File: src/rtl/dsi_reset_seq_if.sv
// Control/status bundle between the DSI reset sequencer and the rest of the transmitter.
// master: the sequencer itself; slave: PLL/init-sequencer side that observes the resets.
interface dsi_reset_seq_if;
    logic       pll_lock;
    logic       init_done;
    logic       phy_rst;
    logic       panel_rst_n;
    logic       init_start;
    logic       video_rst;
    logic       ready;
    logic       err;
    logic [2:0] state;

    modport master (
        input  pll_lock,
        input  init_done,
        output phy_rst,
        output panel_rst_n,
        output init_start,
        output video_rst,
        output ready,
        output err,
        output state
    );

    modport slave (
        output pll_lock,
        output init_done,
        input  phy_rst,
        input  panel_rst_n,
        input  init_start,
        input  video_rst,
        input  ready,
        input  err,
        input  state
    );
endinterface

File: src/rtl/dsi_reset_seq.sv
// DSI power-up sequencer: PLL lock -> PHY release -> panel reset pulse -> panel init -> video.
// Lock loss restarts from WAIT_LOCK; an init timeout retries from the panel reset.
module dsi_reset_seq #(
    parameter int unsigned CNT_W        = 16,
    parameter int unsigned T_SETTLE     = 255,
    parameter int unsigned T_PANEL_RST  = 1000,
    parameter int unsigned T_PANEL_WAIT = 5000,
    parameter int unsigned T_INIT_TO    = 50000
) (
    input  logic          clk,
    input  logic          rst,
    dsi_reset_seq_if.master bus
);

    localparam logic [2:0] StWaitLock  = 3'd0;
    localparam logic [2:0] StSettle    = 3'd1;
    localparam logic [2:0] StPanelRst  = 3'd2;
    localparam logic [2:0] StPanelWait = 3'd3;
    localparam logic [2:0] StInit      = 3'd4;
    localparam logic [2:0] StRun       = 3'd5;

    // A timed state exits on the edge where cnt == T-1.
    localparam logic [CNT_W-1:0] SettleLast    = CNT_W'(T_SETTLE - 1);
    localparam logic [CNT_W-1:0] PanelRstLast  = CNT_W'(T_PANEL_RST - 1);
    localparam logic [CNT_W-1:0] PanelWaitLast = CNT_W'(T_PANEL_WAIT - 1);
    localparam logic [CNT_W-1:0] InitToLast    = CNT_W'(T_INIT_TO - 1);

    logic             sync1_q, lock_s_q;
    logic [2:0]       state_q, state_d;
    logic [CNT_W-1:0] cnt_q, cnt_d;
    logic             phy_rst_q, phy_rst_d;
    logic             panel_rst_n_q, panel_rst_n_d;
    logic             init_start_q, init_start_d;
    logic             video_rst_q, video_rst_d;
    logic             ready_q, ready_d;
    logic             err_q, err_d;

    always_comb begin
        state_d = state_q;
        err_d   = err_q;
        if (state_q != StWaitLock && !lock_s_q) begin
            state_d = StWaitLock;
        end else begin
            case (state_q)
                StWaitLock:  if (lock_s_q) state_d = StSettle;
                StSettle:    if (cnt_q == SettleLast) state_d = StPanelRst;
                StPanelRst:  if (cnt_q == PanelRstLast) state_d = StPanelWait;
                StPanelWait: if (cnt_q == PanelWaitLast) state_d = StInit;
                StInit: begin
                    if (bus.init_done) begin
                        state_d = StRun;
                    end else if (cnt_q == InitToLast) begin
                        state_d = StPanelRst;
                        err_d   = 1'b1;
                    end
                end
                StRun:       state_d = StRun;
                default:     state_d = StWaitLock;
            endcase
        end
    end

    // Untimed states hold the counter at zero so it never wraps.
    always_comb begin
        cnt_d = cnt_q + CNT_W'(1);
        if (state_d != state_q || state_q == StWaitLock || state_q == StRun) begin
            cnt_d = '0;
        end
    end

    // Outputs are decoded from the next state so they switch with the state register.
    always_comb begin
        phy_rst_d     = (state_d == StWaitLock) || (state_d == StSettle);
        panel_rst_n_d = (state_d == StPanelWait) || (state_d == StInit) || (state_d == StRun);
        video_rst_d   = (state_d != StRun);
        ready_d       = (state_d == StRun);
        init_start_d  = (state_d == StInit) && (state_q != StInit);
    end

    always_ff @(posedge clk or negedge rst) begin
        if (!rst) begin
            sync1_q       <= 1'b0;
            lock_s_q      <= 1'b0;
            state_q       <= StWaitLock;
            cnt_q         <= '0;
            phy_rst_q     <= 1'b1;
            panel_rst_n_q <= 1'b0;
            init_start_q  <= 1'b0;
            video_rst_q   <= 1'b1;
            ready_q       <= 1'b0;
            err_q         <= 1'b0;
        end else begin
            sync1_q       <= bus.pll_lock;
            lock_s_q      <= sync1_q;
            state_q       <= state_d;
            cnt_q         <= cnt_d;
            phy_rst_q     <= phy_rst_d;
            panel_rst_n_q <= panel_rst_n_d;
            init_start_q  <= init_start_d;
            video_rst_q   <= video_rst_d;
            ready_q       <= ready_d;
            err_q         <= err_d;
        end
    end

    assign bus.phy_rst     = phy_rst_q;
    assign bus.panel_rst_n = panel_rst_n_q;
    assign bus.init_start  = init_start_q;
    assign bus.video_rst   = video_rst_q;
    assign bus.ready       = ready_q;
    assign bus.err         = err_q;
    assign bus.state       = state_q;

endmodule
File: src/flat_wrapper.sv
// flat-port wrapper written by rule: the top's interface ports become plain ports
module dsi_reset_seq_flat 
#(
    parameter int unsigned CNT_W        = 16,
    parameter int unsigned T_SETTLE     = 255,
    parameter int unsigned T_PANEL_RST  = 1000,
    parameter int unsigned T_PANEL_WAIT = 5000,
    parameter int unsigned T_INIT_TO    = 50000
)
  (clk, rst, bus_pll_lock, bus_init_done, bus_phy_rst, bus_panel_rst_n, bus_init_start, bus_video_rst, bus_ready, bus_err, bus_state);
  dsi_reset_seq_if bus_i ();
  input  logic clk;
  input  logic rst;
  input wire logic [$bits(bus_i.pll_lock)-1:0] bus_pll_lock;
  input wire logic [$bits(bus_i.init_done)-1:0] bus_init_done;
  output wire logic [$bits(bus_i.phy_rst)-1:0] bus_phy_rst;
  output wire logic [$bits(bus_i.panel_rst_n)-1:0] bus_panel_rst_n;
  output wire logic [$bits(bus_i.init_start)-1:0] bus_init_start;
  output wire logic [$bits(bus_i.video_rst)-1:0] bus_video_rst;
  output wire logic [$bits(bus_i.ready)-1:0] bus_ready;
  output wire logic [$bits(bus_i.err)-1:0] bus_err;
  output wire logic [$bits(bus_i.state)-1:0] bus_state;
  assign bus_i.pll_lock = bus_pll_lock;
  assign bus_i.init_done = bus_init_done;
  assign bus_phy_rst = bus_i.phy_rst;
  assign bus_panel_rst_n = bus_i.panel_rst_n;
  assign bus_init_start = bus_i.init_start;
  assign bus_video_rst = bus_i.video_rst;
  assign bus_ready = bus_i.ready;
  assign bus_err = bus_i.err;
  assign bus_state = bus_i.state;
  dsi_reset_seq #(.CNT_W(CNT_W), .T_SETTLE(T_SETTLE), .T_PANEL_RST(T_PANEL_RST), .T_PANEL_WAIT(T_PANEL_WAIT), .T_INIT_TO(T_INIT_TO)) u_core (.clk(clk), .rst(rst), .bus(bus_i));
endmodule
File: config.mk
export PLATFORM = ihp-sg13g2
export DESIGN_NAME = dsi_reset_seq_flat
export DESIGN_NICKNAME = d
export VERILOG_FILES = /design/src/rtl/dsi_reset_seq_if.sv /design/src/rtl/dsi_reset_seq.sv /design/src/flat_wrapper.sv
export SDC_FILE = /design/constraint.sdc
export NUM_CORES = 1
export LEC_CHECK = 0
export BUFFER_PORTS_ARGS = -buffer_cell sg13g2_buf_2
export CORE_MARGIN = 35
export CORE_UTILIZATION = 60
export CTS_CLUSTER_SIZE = 7
export DETAILED_ROUTE_END_ITERATION = 6
export PLACE_DENSITY_LB_ADDON = 0.25
export SETUP_SLACK_MARGIN = 0.1
export SLEW_MARGIN = 10
export SYNTH_ARGS = -nofsm -noshare
export SYNTH_HDL_FRONTEND = slang
export SYNTH_SLANG_ARGS = --single-unit
File: constraint.sdc
create_clock -name clk -period 4.1 [get_ports clk]
set_input_delay 0.205 -clock clk [delete_from_list [all_inputs] [get_ports clk]]
set_output_delay 0.205 -clock clk [all_outputs]
set_load 0.02 [all_outputs]
== Word level (Yosys, flattened, before mapping) ==
Index checks and enable logic that the tools add are counted.

* Bitwise logic cells: 2
* Add/sub/neg operators: 1
* Muxes and demuxes: 9
* Shift operators: 0
* Equal/unequal tests: 16
* Reduce and logical (&&, ||, !) cells: 12
* Multiply operators: 0
* Magnitude comparators: 0
* Div/mod/pow operators: 0

{| class="wikitable"
|+ Operators with widths
! kind !! number
|-
| 2-to-1 mux 3 bit || 7
|-
| case mux 3 bit (6 select lines) || 1
|-
| adder 16 x 1 -> 16 bit (second input constant) || 1
|-
| == test 16 x 10 -> 1 bit (second input constant) || 1
|-
| == test 16 x 13 -> 1 bit (second input constant) || 1
|-
| == test 16 bit (second input constant) || 1
|-
| == test 16 x 8 -> 1 bit (second input constant) || 1
|-
| 2-to-1 mux 16 bit || 1
|-
| == test 3 bit (second input constant) || 4
|-
| == test 3 x 2 -> 1 bit (second input constant) || 3
|-
| == test 3 x 1 -> 1 bit (second input constant) || 2
|-
| zero test 3 bit || 2
|-
| inequality test 3 bit (second input constant) || 2
|-
| logical OR 1 bit || 5
|-
| AND reduction 4 bit || 1
|-
| inequality test 3 bit || 1
|-
| nonzero test 3 bit || 1
|-
| logical AND 1 bit || 2
|-
| NOT 1 bit || 2
|-
| zero test 1 bit || 1
|}

* Memory bits (read-only): 0
* Bits in registers: 27
* Word-level logic and storage cells: 50
* Bits in writable memories: 0
* Bits in latches: 0
* Output and inout port bits: 9
* Memories kept: 0

== Longest topological paths before layout ==
Gate-level depths: netlist of run 1.

* Depth after elaboration: 9
* Depth in mapped cells: 8

== Least setup slack after synthesis of run 1 ==
No wires, ideal clock.

* Kind: register to register
* Start: register u_core.cnt_q[0]
* End: register u_core.cnt_q[8]
* Setup slack: 2821 ps
* Required time: 3980 ps
* Data arrival time: 1159 ps
* Cell stages (with the launch flop): 9
* Cells stage by stage: dfrbpq_1 > nand3_1 > or4_1 > nor4_2 > nor3_1 > a221oi_1 > buf_2 > buf_8 > nor2_1

* Longest elaborated chain between the ends: 9
* Elaborated cells between the ends (all ways): 16
* Classes of those cells: 1 x add/sub; 5 x eq/ne; 8 x mux; 2 x reduce/logical

{| class="wikitable"
|+ RTL lines
! element !! RTL line !! RTL
|-
| start: declaration || dsi_reset_seq.sv:30 || <nowiki>logic [CNT_W-1:0] cnt_q, cnt_d;</nowiki>
|-
| start signal: assignment || dsi_reset_seq.sv:96 || <nowiki>cnt_q <= cnt_d;</nowiki>
|-
| == test 16 bit || dsi_reset_seq.sv:52 || <nowiki>end else if (cnt_q == InitToLast) begin</nowiki>
|-
| 2-to-1 mux 3 bit || dsi_reset_seq.sv:52 ||
|-
| 2-to-1 mux 3 bit || dsi_reset_seq.sv:50 || <nowiki>if (bus.init_done) begin</nowiki>
|-
| case mux 3 bit (6 select lines) || dsi_reset_seq.sv:44 || <nowiki>case (state_q)</nowiki>
|-
| 2-to-1 mux 3 bit || dsi_reset_seq.sv:41 || <nowiki>if (state_q != StWaitLock && !lock_s_q) begin</nowiki>
|-
| inequality test 3 bit || dsi_reset_seq.sv:66 || <nowiki>if (state_d != state_q || state_q == StWaitLock || state_q == StRun) begin</nowiki>
|-
| logical OR 1 bit (2 in a row) || dsi_reset_seq.sv:66 ||
|-
| 2-to-1 mux 16 bit (*) || dsi_reset_seq.sv:66 ||
|-
| named net u_core.cnt_d[8] || dsi_reset_seq.sv:30 ||
|}

The timed path passes the listed nets; every way through them passes the cells marked *.
A chain may end at the register's enable or synchronous reset.

== Worst setup path in the final report of run 1 ==
* Start: register u_core.cnt_q[3]
* End: register u_core.cnt_q[9]

Same word-level chain as after synthesis.

==> results of run 1 <==
metal layers:
| metal | share of wire, % | vias up | GRT usage (%) |
|---|---|---|---|
| Metal1 | - | 523 | - |
| Metal2 | 55 | 445 | 8.457 |
| Metal3 | 40 | 36 | 4.487 |
| Metal4 | 4.6 | 0 | 0 |
| Metal5 | 0 | - | 0 |
sequential cells by signal (all words and copies together) (netlist names):
name	cells
u_core.bus.ready	1
u_core.lock_s_q	1
u_core.bus.init_start	1
u_core.bus.err	1
u_core.bus.phy_rst	1
u_core.bus.video_rst	1
u_core.bus.state	3
u_core.cnt_q	16
u_core.sync1_q	1
u_core.bus.panel_rst_n	1
worst max-delay path by stage:
stage          slack (ns)                        end  cells past startpoint                      start
6_report             2.20  u_core.cnt_q[9]$_DFF_PN0_                      8  u_core.cnt_q[3]$_DFF_PN0_
5_1_grt              2.06  u_core.cnt_q[9]$_DFF_PN0_                      8  u_core.cnt_q[0]$_DFF_PN0_
4_1_cts              2.24  u_core.cnt_q[9]$_DFF_PN0_                      8  u_core.cnt_q[4]$_DFF_PN0_
3_5_place_dp         2.25  u_core.cnt_q[8]$_DFF_PN0_                      8  u_core.cnt_q[4]$_DFF_PN0_
3_3_place_gp         2.35  u_core.cnt_q[9]$_DFF_PN0_                      8  u_core.cnt_q[3]$_DFF_PN0_
2_1_floorplan        2.82  u_core.cnt_q[8]$_DFF_PN0_                      8  u_core.cnt_q[0]$_DFF_PN0_
layout make-up:
type / count / area (um^2)
clock buffers: 5 / 45.36
clock inverters: 1 / 5.443
fillers: 187 / 1252
inverters: 8 / 43.55
multi-input cells: 97 / 1018
flip-flops and latches: 27 / 1323
repair buffers: 17 / 145.2
kinds of logic after synthesis:
group	after synthesis	share of synthesized area, %
compound gates	10	4.578
xor+xnor	14	8.409
simple gates	73	29.13
flops	27	54.73
buf+inv	10	3.153
power groups by stage:
stage / clock network (mW) / registers [mW] / logic (mW)
after floorplan: 0 / 0.383 / 0.0364
after global placement: 0 / 0.381 / 0.0490
after detailed placement: 0 / 0.381 / 0.0504
after CTS: 0.0785 / 0.374 / 0.0508
after global routing: 0.0869 / 0.374 / 0.0559
final: 0.0764 / 0.374 / 0.0505
critical path: cells and delay by family (launching register included):
kind | cells | cell delay (ns)
AND/OR/NAND/NOR | 4 | 0.68
AO/OA/AOI/OAI | 1 | 0.41
flip-flops | 1 | 0.24
buffers and inverters | 3 | 0.46
cells in the final DEF (no fill, tap or decap), types with 2 or more instances in the layout:
cell / instances
xor2_1: 7
buf_2: 17
o21ai_1: 4
a221oi_1: 2
nand3_1: 8
nand4_1: 2
buf_1: 5
nor4_1: 3
inv_1: 9
nand2_1: 9
xnor2_1: 7
and2_1: 5
nor2_1: 21
nor4_2: 3
or2_1: 3
a21o_1: 2
or3_1: 3
nand2b_1: 4
or4_1: 2
nor2b_1: 2
and4_1: 2
nor3_1: 3
dfrbpq_1: 27
==> reports/results.tsv, run 1 <==
metric	value	unit
sequential area share after synthesis	54.73	%
Worst setup SP type	register	
Net Sw Power	91.00	uW
Vias	1004	
RR Startpoint	u_core.cnt_q[3]$_DFF_PN0_	
Die Wd	133.5	um
post-synth top area cell	dfrbpq_1	
Arr. time, crit path	2.00	ns
Post-CTS Setup Inserts	0	
R2R Setup Slk	2.20	ns
Most common cell on crit path	buf_1	
placed cell areas	0.002529	mm^2
vias in the first global route	995	
Final min period	1.897	ns
TNS Setup	0	ns
max-fanout violation count	0	
PostCTS Resize Cnt	0	
Post-DRT Antenna Nets	0	
crit path max-delay cell type	a221oi_1	
Initial Utilization	63.07	%
GR Util All Layers	3.129	%
Max Root-Sink Buffers	2	
worst path required time	4.21	ns
die area	0.01781	mm^2
setup violators final	0	
routed wl Metal4	181	um
Max VDD drop	0.001995	V
Comb power frac	10.1	%
diode count	0	
CP max FO	6	
wire per inst	25.45	um
relative slew slack	82.50	%
Tcrit/Tclk final	46.26	%
gp weighted congestion	0.4713	
most frequent cells after synthesis	dfrbpq_1, nor2_1, nand2_1, inv_1, nand3_1	
Internal	409.6	uW
cell with the most instances after synthesis	dfrbpq_1	
final WL	3945	um
antenna violations before repair	0	
R2R depth	8	
Synth-to-Final Area Change	6.757	%
RSZ-0062 raised after global routing	false	
drt drc	0	
HPWL Detailed	3191	um
die height	133.5	um
# port buffers	12	
final hold vios	0	
Max Cap Violations	0	
Final Cell Area	0.002580	mm^2
final core occ	67.33	%
CTS tree	built	
Worst Slack Setup Final	2.203	ns
Setup crit end kind	register	
post-synth cell types	28	
routed vias/inst	6.477	
status	completed	
clock network power share	15.3	%
num ports	13	
HP Start	bus_pll_lock	
share of cells above drive strength 1	14.19	%
area share of the largest cell type after synthesis	54.73	%
r2r endpoint	u_core.cnt_q[9]$_DFF_PN0_	
critical path class	reg -> reg	
Hold Path Cell Cnt	1	
top cells by area, synth	dfrbpq_1, nor2_1, xnor2_1, xor2_1, nand3_1	
leading register cell type out of synthesis	dfrbpq_1	
pwr/cell area	194.1	mW/mm^2
DRT Metal2 WL	2181	um
Cell Count, Final, Fillers Out	155	
Final #Nets	160	
CTS Buf Count	5	
row cnt	16	
first-pass GRT wire length	6271	um
Initial DRC Count	55	
synth warn	1	
Final Skew	0.005465	ns
placed insts	149	
Cells after Synth	134	
slowest stage delay, CP	0.41	ns
worst hold slack	0.07481	ns
total power	500.7	uW
Min-Delay Endpoint	u_core.sync1_q$_DFF_PN0_	
total core area	0.003832	mm^2
Static Leak	88.38	nW
fin. max-slew vios	0	
clock-pin slew on the worst setup and hold paths	0.07	ns
Post-Syn Area	0.002417	mm^2
TritonRoute pass-1 iters	4	
DP Worst Slack	2.253	ns
Synth Net Count	138	
Sw Share	18.17	%
sequential power share	74.7	%
largest net degree at the start of global routing	9	
Congestion Overflow GR	0	
Slew @ Worst Pin	0.4387	ns
Max H-tree Level	2	
Metal3 WL post-DR	1582	um
CTS Hold Bufs	0	
syn avg cell area	18.04	um^2
Skew-Pair Late Insertion Delay	0.21	ns
n_taps	0	
CP Cell Sequence	inv_1 -> or4_2 -> nor4_1 -> nor3_1 -> a221oi_1 -> buf_1 -> buf_1 -> nor2_1	
CTS sink cnt	27	
Hold Path Class	in -> reg	
clk root buf	buf_2	
fmax	0.5272	GHz
Synth Register Bits	27	
Power figures use the tool's default switching activity.
==> run 2, diff against run 1 <==
- ABC_AREA: unset -> 1
- CORE_UTILIZATION: 60 -> 59
- clock period: 4.1 -> 1.8 ns (I/O delays scaled with it)
==> run 2 against run 1 <==
Clock skew grew 0.0094 ns. Register-to-register slack lost 1.9 ns. Sequential share of layout area shrank 6.8 points. First-iteration DRC count shrank 64%. Critical path type unchanged. Critical endpoint is now u_core.cnt_q[3]$_DFF_PN0_.
==> reports/results.tsv, run 2 <==
metric	value	unit
Slew @ Worst Pin	0.2315	ns
Vias	1198	
Post-CTS Setup Inserts	0	
Synth Register Bits	27	
R2R depth	13	
Final #Nets	215	
TritonRoute pass-1 iters	4	
die area	0.01928	mm^2
Post-Syn Area	0.002798	mm^2
HPWL Detailed	3461	um
Arr. time, crit path	1.60	ns
Top delay family on crit path	simple AND/OR/NAND/NOR gates	
RR Startpoint	u_core.cnt_q[0]$_DFF_PN0_	
status	completed	
syn avg cell area	14.96	um^2
post-synth top area cell	dfrbpq_1	
fmax	0.6568	GHz
TNS Setup	0	ns
CTS tree	built	
max-fanout violation count	0	
num ports	13	
Congestion Overflow GR	0	
Cells after Synth	187	
# port buffers	12	
clk root buf	buf_2	
Reg area	0.001323	mm^2
area of the multi-input gates	0.001254	mm^2
total core area	0.004411	mm^2
Setup crit end kind	register	
antenna violations before repair	0	
Worst setup SP type	register	
post-synth cell types	21	
critical path class	reg -> reg	
Buf+Inv Stages, Crit Path	2	
Synth Net Count	191	
r2r endpoint	u_core.cnt_q[3]$_DFF_PN0_	
Skew-Pair Late Insertion Delay	0.21	ns
die height	138.9	um
Static Leak	101.3	nW
Max VDD drop	0.004399	V
sequential area share after synthesis	47.28	%
most frequent cells in the layout	nand2_1, inv_1, dfrbpq_1, nor2_1, buf_2	
Die Wd	138.9	um
Tcrit/Tclk final	84.59	%
relative slew slack	90.77	%
worst path required time	1.88	ns
worst hold slack	0.1180	ns
max FFs per register	16	
Levels on crit path	13	
gp weighted congestion	0.4703	
Most common cell on crit path	nand2_2	
GR Util All Layers	3.114	%
Fillers	231	
share of cells above drive strength 1	22.38	%
Max Root-Sink Buffers	2	
clock-pin slew on the worst setup and hold paths	0.08	ns
Final min period	1.523	ns
CP Cell Sequence	nand2_2 -> inv_2 -> nand2_2 -> nor2_2 -> nand3_1 -> nand2_1 -> nand3_1 -> nand2_2 -> nand2_2 -> nand2_1 -> nand3_1 -> buf_4 -> nor3_1	
CTS Buf Count	5	
fin. max-slew vios	0	
pwr/cell area	450.5	mW/mm^2
Worst Slack Setup Final	0.2774	ns
leading register cell type out of synthesis	dfrbpq_1	
Max H-tree Level	2	
most common cell after layout, fill and taps aside	nand2_1	
DP Worst Slack	0.2239	ns
Final Skew	0.01483	ns
Synth-to-Final Area Change	6.420	%
Biggest register	u_core.cnt_q	
final hold vios	0	
setup violators final	0	
drt drc	0	
routed vias/inst	5.705	
largest net degree at the start of global routing	9	
Hold Path Class	in -> async	
synth warn	1	
slowest stage delay, CP	0.25	ns
diode count	0	
final WL	4321	um
vias in the first global route	1217	
CTS sink cnt	27	
cell with the most instances after synthesis	nand2_1	
R2R Setup Slk	0.28	ns
Max Cap Violations	0	
first-pass GRT wire length	7070	um
top cells by area, synth	dfrbpq_1, nand2_1, nor3_2, inv_1, xnor2_1	
wire per inst	20.58	um
area share of the largest cell type after synthesis	47.28	%
most frequent cells after synthesis	nand2_1, inv_1, dfrbpq_1, nor2_1, nor3_1	
Initial DRC Count	20	
row cnt	17	
crit path max-delay cell type	dfrbpq_1	
CP max FO	7	
Initial Utilization	63.43	%
Post-DRT Antenna Nets	0	
RSZ-0062 raised after global routing	true	
n_taps	0	
[run 2: area by class of cell]
type	count	area share [%]
clock buffers	5	1.523
repair buffers	20	6.399
multi-input cells	128	42.11
flip-flops and latches	27	44.42
inverters	29	5.363
clock inverters	1	0.1828
[run 2: layer usage]
| metal | global-route usage [%] | wire length [um] | share of wire, % |
|---|---|---|---|
| Metal2 | 7.483 | 2319 | 54 |
| Metal3 | 5.194 | 1964 | 45 |
| Metal4 | 0 | 37 | 0.86 |
| Metal5 | 0 | 0 | 0 |
[run 2: logic make-up after synthesis]
logic type      Yosys count  synth area share (%)
simple gates            109                 36.12
buf+inv                  32                 7.912
flops                    27                 47.28
xor+xnor                 13                 6.744
compound gates            6                 1.946
[run 2: how the worst max path moves through the flow]
stage                                              from                    endpoint  slack, ns
after floorplan           u_core.bus.state[1]$_DFF_PN0_   u_core.cnt_q[0]$_DFF_PN0_       0.45
after global placement        u_core.cnt_q[6]$_DFF_PN0_   u_core.cnt_q[0]$_DFF_PN0_       0.27
after detailed placement      u_core.cnt_q[0]$_DFF_PN0_  u_core.cnt_q[15]$_DFF_PN0_       0.22
after CTS                     u_core.cnt_q[0]$_DFF_PN0_  u_core.cnt_q[15]$_DFF_PN0_       0.20
after global routing          u_core.cnt_q[6]$_DFF_PN0_  u_core.cnt_q[15]$_DFF_PN0_       0.08
final                         u_core.cnt_q[0]$_DFF_PN0_   u_core.cnt_q[3]$_DFF_PN0_       0.28
[run 2: where the power goes]
group	total [mW]	internal (mW)	switching [mW]
registers	0.860	0.837	0.0228
logic	0.306	0.0893	0.217
clock network	0.176	0.0577	0.118
total	1.34	0.984	0.358
[run 2: through the flow]
step | instance area [um^2] | util [%] | total power [mW] | cells
global route | 2977 | 67.50 | 1.398 | 210
floorplan | 2798 | - | 1.147 | 187
CTS | 2963 | 67.17 | 1.333 | 210
global placement | 2896 | 65.65 | 1.152 | 203
finish | 2977 | 67.50 | 1.341 | 210
detailed placement | 2896 | 65.65 | 1.165 | 203
[run 2: repair_timing]
action                                  4_1_cts  5_1_grt
hold buffers                                  1        0
gates resized for setup                       0        4
endpoints found under the setup margin        0       15
endpoints found under the hold margin         1        0
==> run 3, diff against run 2 <==
- clock period: 1.8 -> 1.45 ns (I/O delays scaled with it)
==> run 3 against run 2 <==
Worst setup slack got worse by 0.24 ns. Sequential cell count unchanged. Die area unchanged. Hold slack got worse by 0.020 ns. Fmax increased by 7.5%. Sequential power increased by 24%. Global-route usage increased by 0.46 points. Highest routed layer unchanged. Critical endpoint is now u_core.cnt_q[11]$_DFF_PN0_. Sequential share of layout area decreased by 4.3 points. Total power increased by 45%. Cell area increased by 13%. Critical path type unchanged.
==> reports/results.tsv, run 3 (synthesized netlist as in run 2, its figures left out) <==
metric	value	unit
clock-pin slew on the worst setup and hold paths	0.08	ns
row cnt	17	
setup violators final	0	
TritonRoute pass-1 iters	4	
r2r endpoint	u_core.cnt_q[11]$_DFF_PN0_	
slowest stage delay, CP	0.21	ns
R2R Setup Slk	0.03	ns
Skew-Pair Late Insertion Delay	0.21	ns
# port buffers	12	
final WL	5203	um
gp weighted congestion	0.4706	
critical path class	reg -> reg	
HPWL Detailed	3740	um
CTS Buf Count	5	
Tcrit/Tclk final	97.65	%
Max Cap Violations	0	
crit path from	u_core.cnt_q[0]$_DFF_PN0_	
die height	138.9	um
Post-DRT Antenna Nets	0	
Congestion Overflow GR	0	
TNS Setup	0	ns
antenna violations before repair	0	
Initial Utilization	63.43	%
fmax	0.7063	GHz
total power	1.940	mW
CTS tree	built	
Die Wd	138.9	um
R2R depth	12	
num ports	13	
clk root buf	buf_2	
CP max FO	7	
CP Cell Sequence	nand2_2 -> nor3_2 -> nand2b_1 -> nor2_2 -> nor2b_2 -> nor3_2 -> nand2_2 -> nand2_2 -> xnor2_1 -> buf_8 -> buf_4 -> nor3_2	
worst path required time	1.54	ns
final core occ	76.31	%
Initial DRC Count	90	
Max H-tree Level	2	
Buf+Inv Stages, Crit Path	2	
Vias	1400	
Setup crit end kind	register	
GR Util All Layers	3.578	%
pwr/cell area	576.4	mW/mm^2
RSZ-0062 raised after global routing	true	
max FFs per register	16	
Arr. time, crit path	1.50	ns
Final Skew	0.003998	ns
most frequent cells in the layout	nand2_1, buf_1, inv_1, buf_2	
Worst setup SP type	register	
Final min period	1.416	ns
CTS sink cnt	27	
vias in the first global route	1297	
share of cells above drive strength 1	36.10	%
largest net degree at the start of global routing	9	
Hold Path Class	in -> async	
crit path max-delay cell type	dfrbpq_2	
Synth-to-Final Area Change	20.30	%
fin. max-slew vios	0	
Max VDD drop	0.006425	V
status	completed	
crit path to	u_core.cnt_q[11]$_DFF_PN0_	
Static Leak	84.81	nW
Top delay family on crit path	simple AND/OR/NAND/NOR gates	
Biggest register	u_core.cnt_q	
die area	0.01928	mm^2
diode count	0	
total core area	0.004411	mm^2
Slew @ Worst Pin	0.2276	ns
max-fanout violation count	0	
final hold vios	0	
Levels on crit path	12	
n_taps	0	
Final #Nets	244	
relative slew slack	90.92	%
first-pass GRT wire length	8049	um
RR Startpoint	u_core.cnt_q[0]$_DFF_PN0_	
drt drc	0	
routed vias/inst	5.809	
wire per inst	21.59	um
Max Root-Sink Buffers	2	
[run 3: changes by cell type in the layout (fill, tap and decap cells not counted), sizes merged]
cell  before  now
buf       24   55
[run 3: power by group]
part           total, mW  internal (mW)  switching [mW]
sequential          1.07           1.05          0.0256
combinational      0.629          0.286           0.343
clock              0.240         0.0869           0.153
total               1.94           1.42           0.522
[run 3: area by class of cell]
class                   instances  area (um^2)
inverters                      29        165.1
fillers                       201         1045
flip-flops and latches         27         1350
multi-input cells             128         1325
clock buffers                   7        59.88
repair buffers                 49        460.9
clock inverters                 1        5.443
[run 3: what timing repair did]
item,in CTS,in global routing
hold buffers,1,0
pin swaps,11,12
setup buffers,10,12
gates resized for setup,28,12
setup endpoints to repair,16,16
endpoints found under the hold margin,1,0
[run 3: metal layers]
metal,global-route usage [%],up-vias,wire [um]
Metal3,5.266,64,2017
Metal5,0,-,0
Metal4,0,0,357
Metal1,-,713,-
Metal2,9.478,623,2828
[run 3: how the worst min path moves through the flow]
stage / start / to / slack (ns) / cells after the start
after floorplan: bus_pll_lock / u_core.sync1_q$_DFF_PN0_ / 0.10 / 0
after global placement: bus_pll_lock / u_core.sync1_q$_DFF_PN0_ / 0.16 / 1
after detailed placement: bus_pll_lock / u_core.sync1_q$_DFF_PN0_ / 0.16 / 1
after CTS: rst / u_core.cnt_q[11]$_DFF_PN0_ / 0.09 / 1
after global routing: rst / u_core.bus.video_rst$_DFF_PN1_ / 0.08 / 1
final: rst / u_core.cnt_q[11]$_DFF_PN0_ / 0.1 / 1
[run 3: stage by stage]
stage               setup WS (ns)  hold WS [ns]  cell area (um^2)  cells
floorplan                  0.1433        0.1047              2800    187
global placement          0.04329        0.1645              2985    210
detailed placement       -0.01544        0.1640              2985    210
CTS                       0.07084       0.08987              3242    229
global route             -0.04781       0.08398              3366    241
finish                    0.03413       0.09824              3366    241
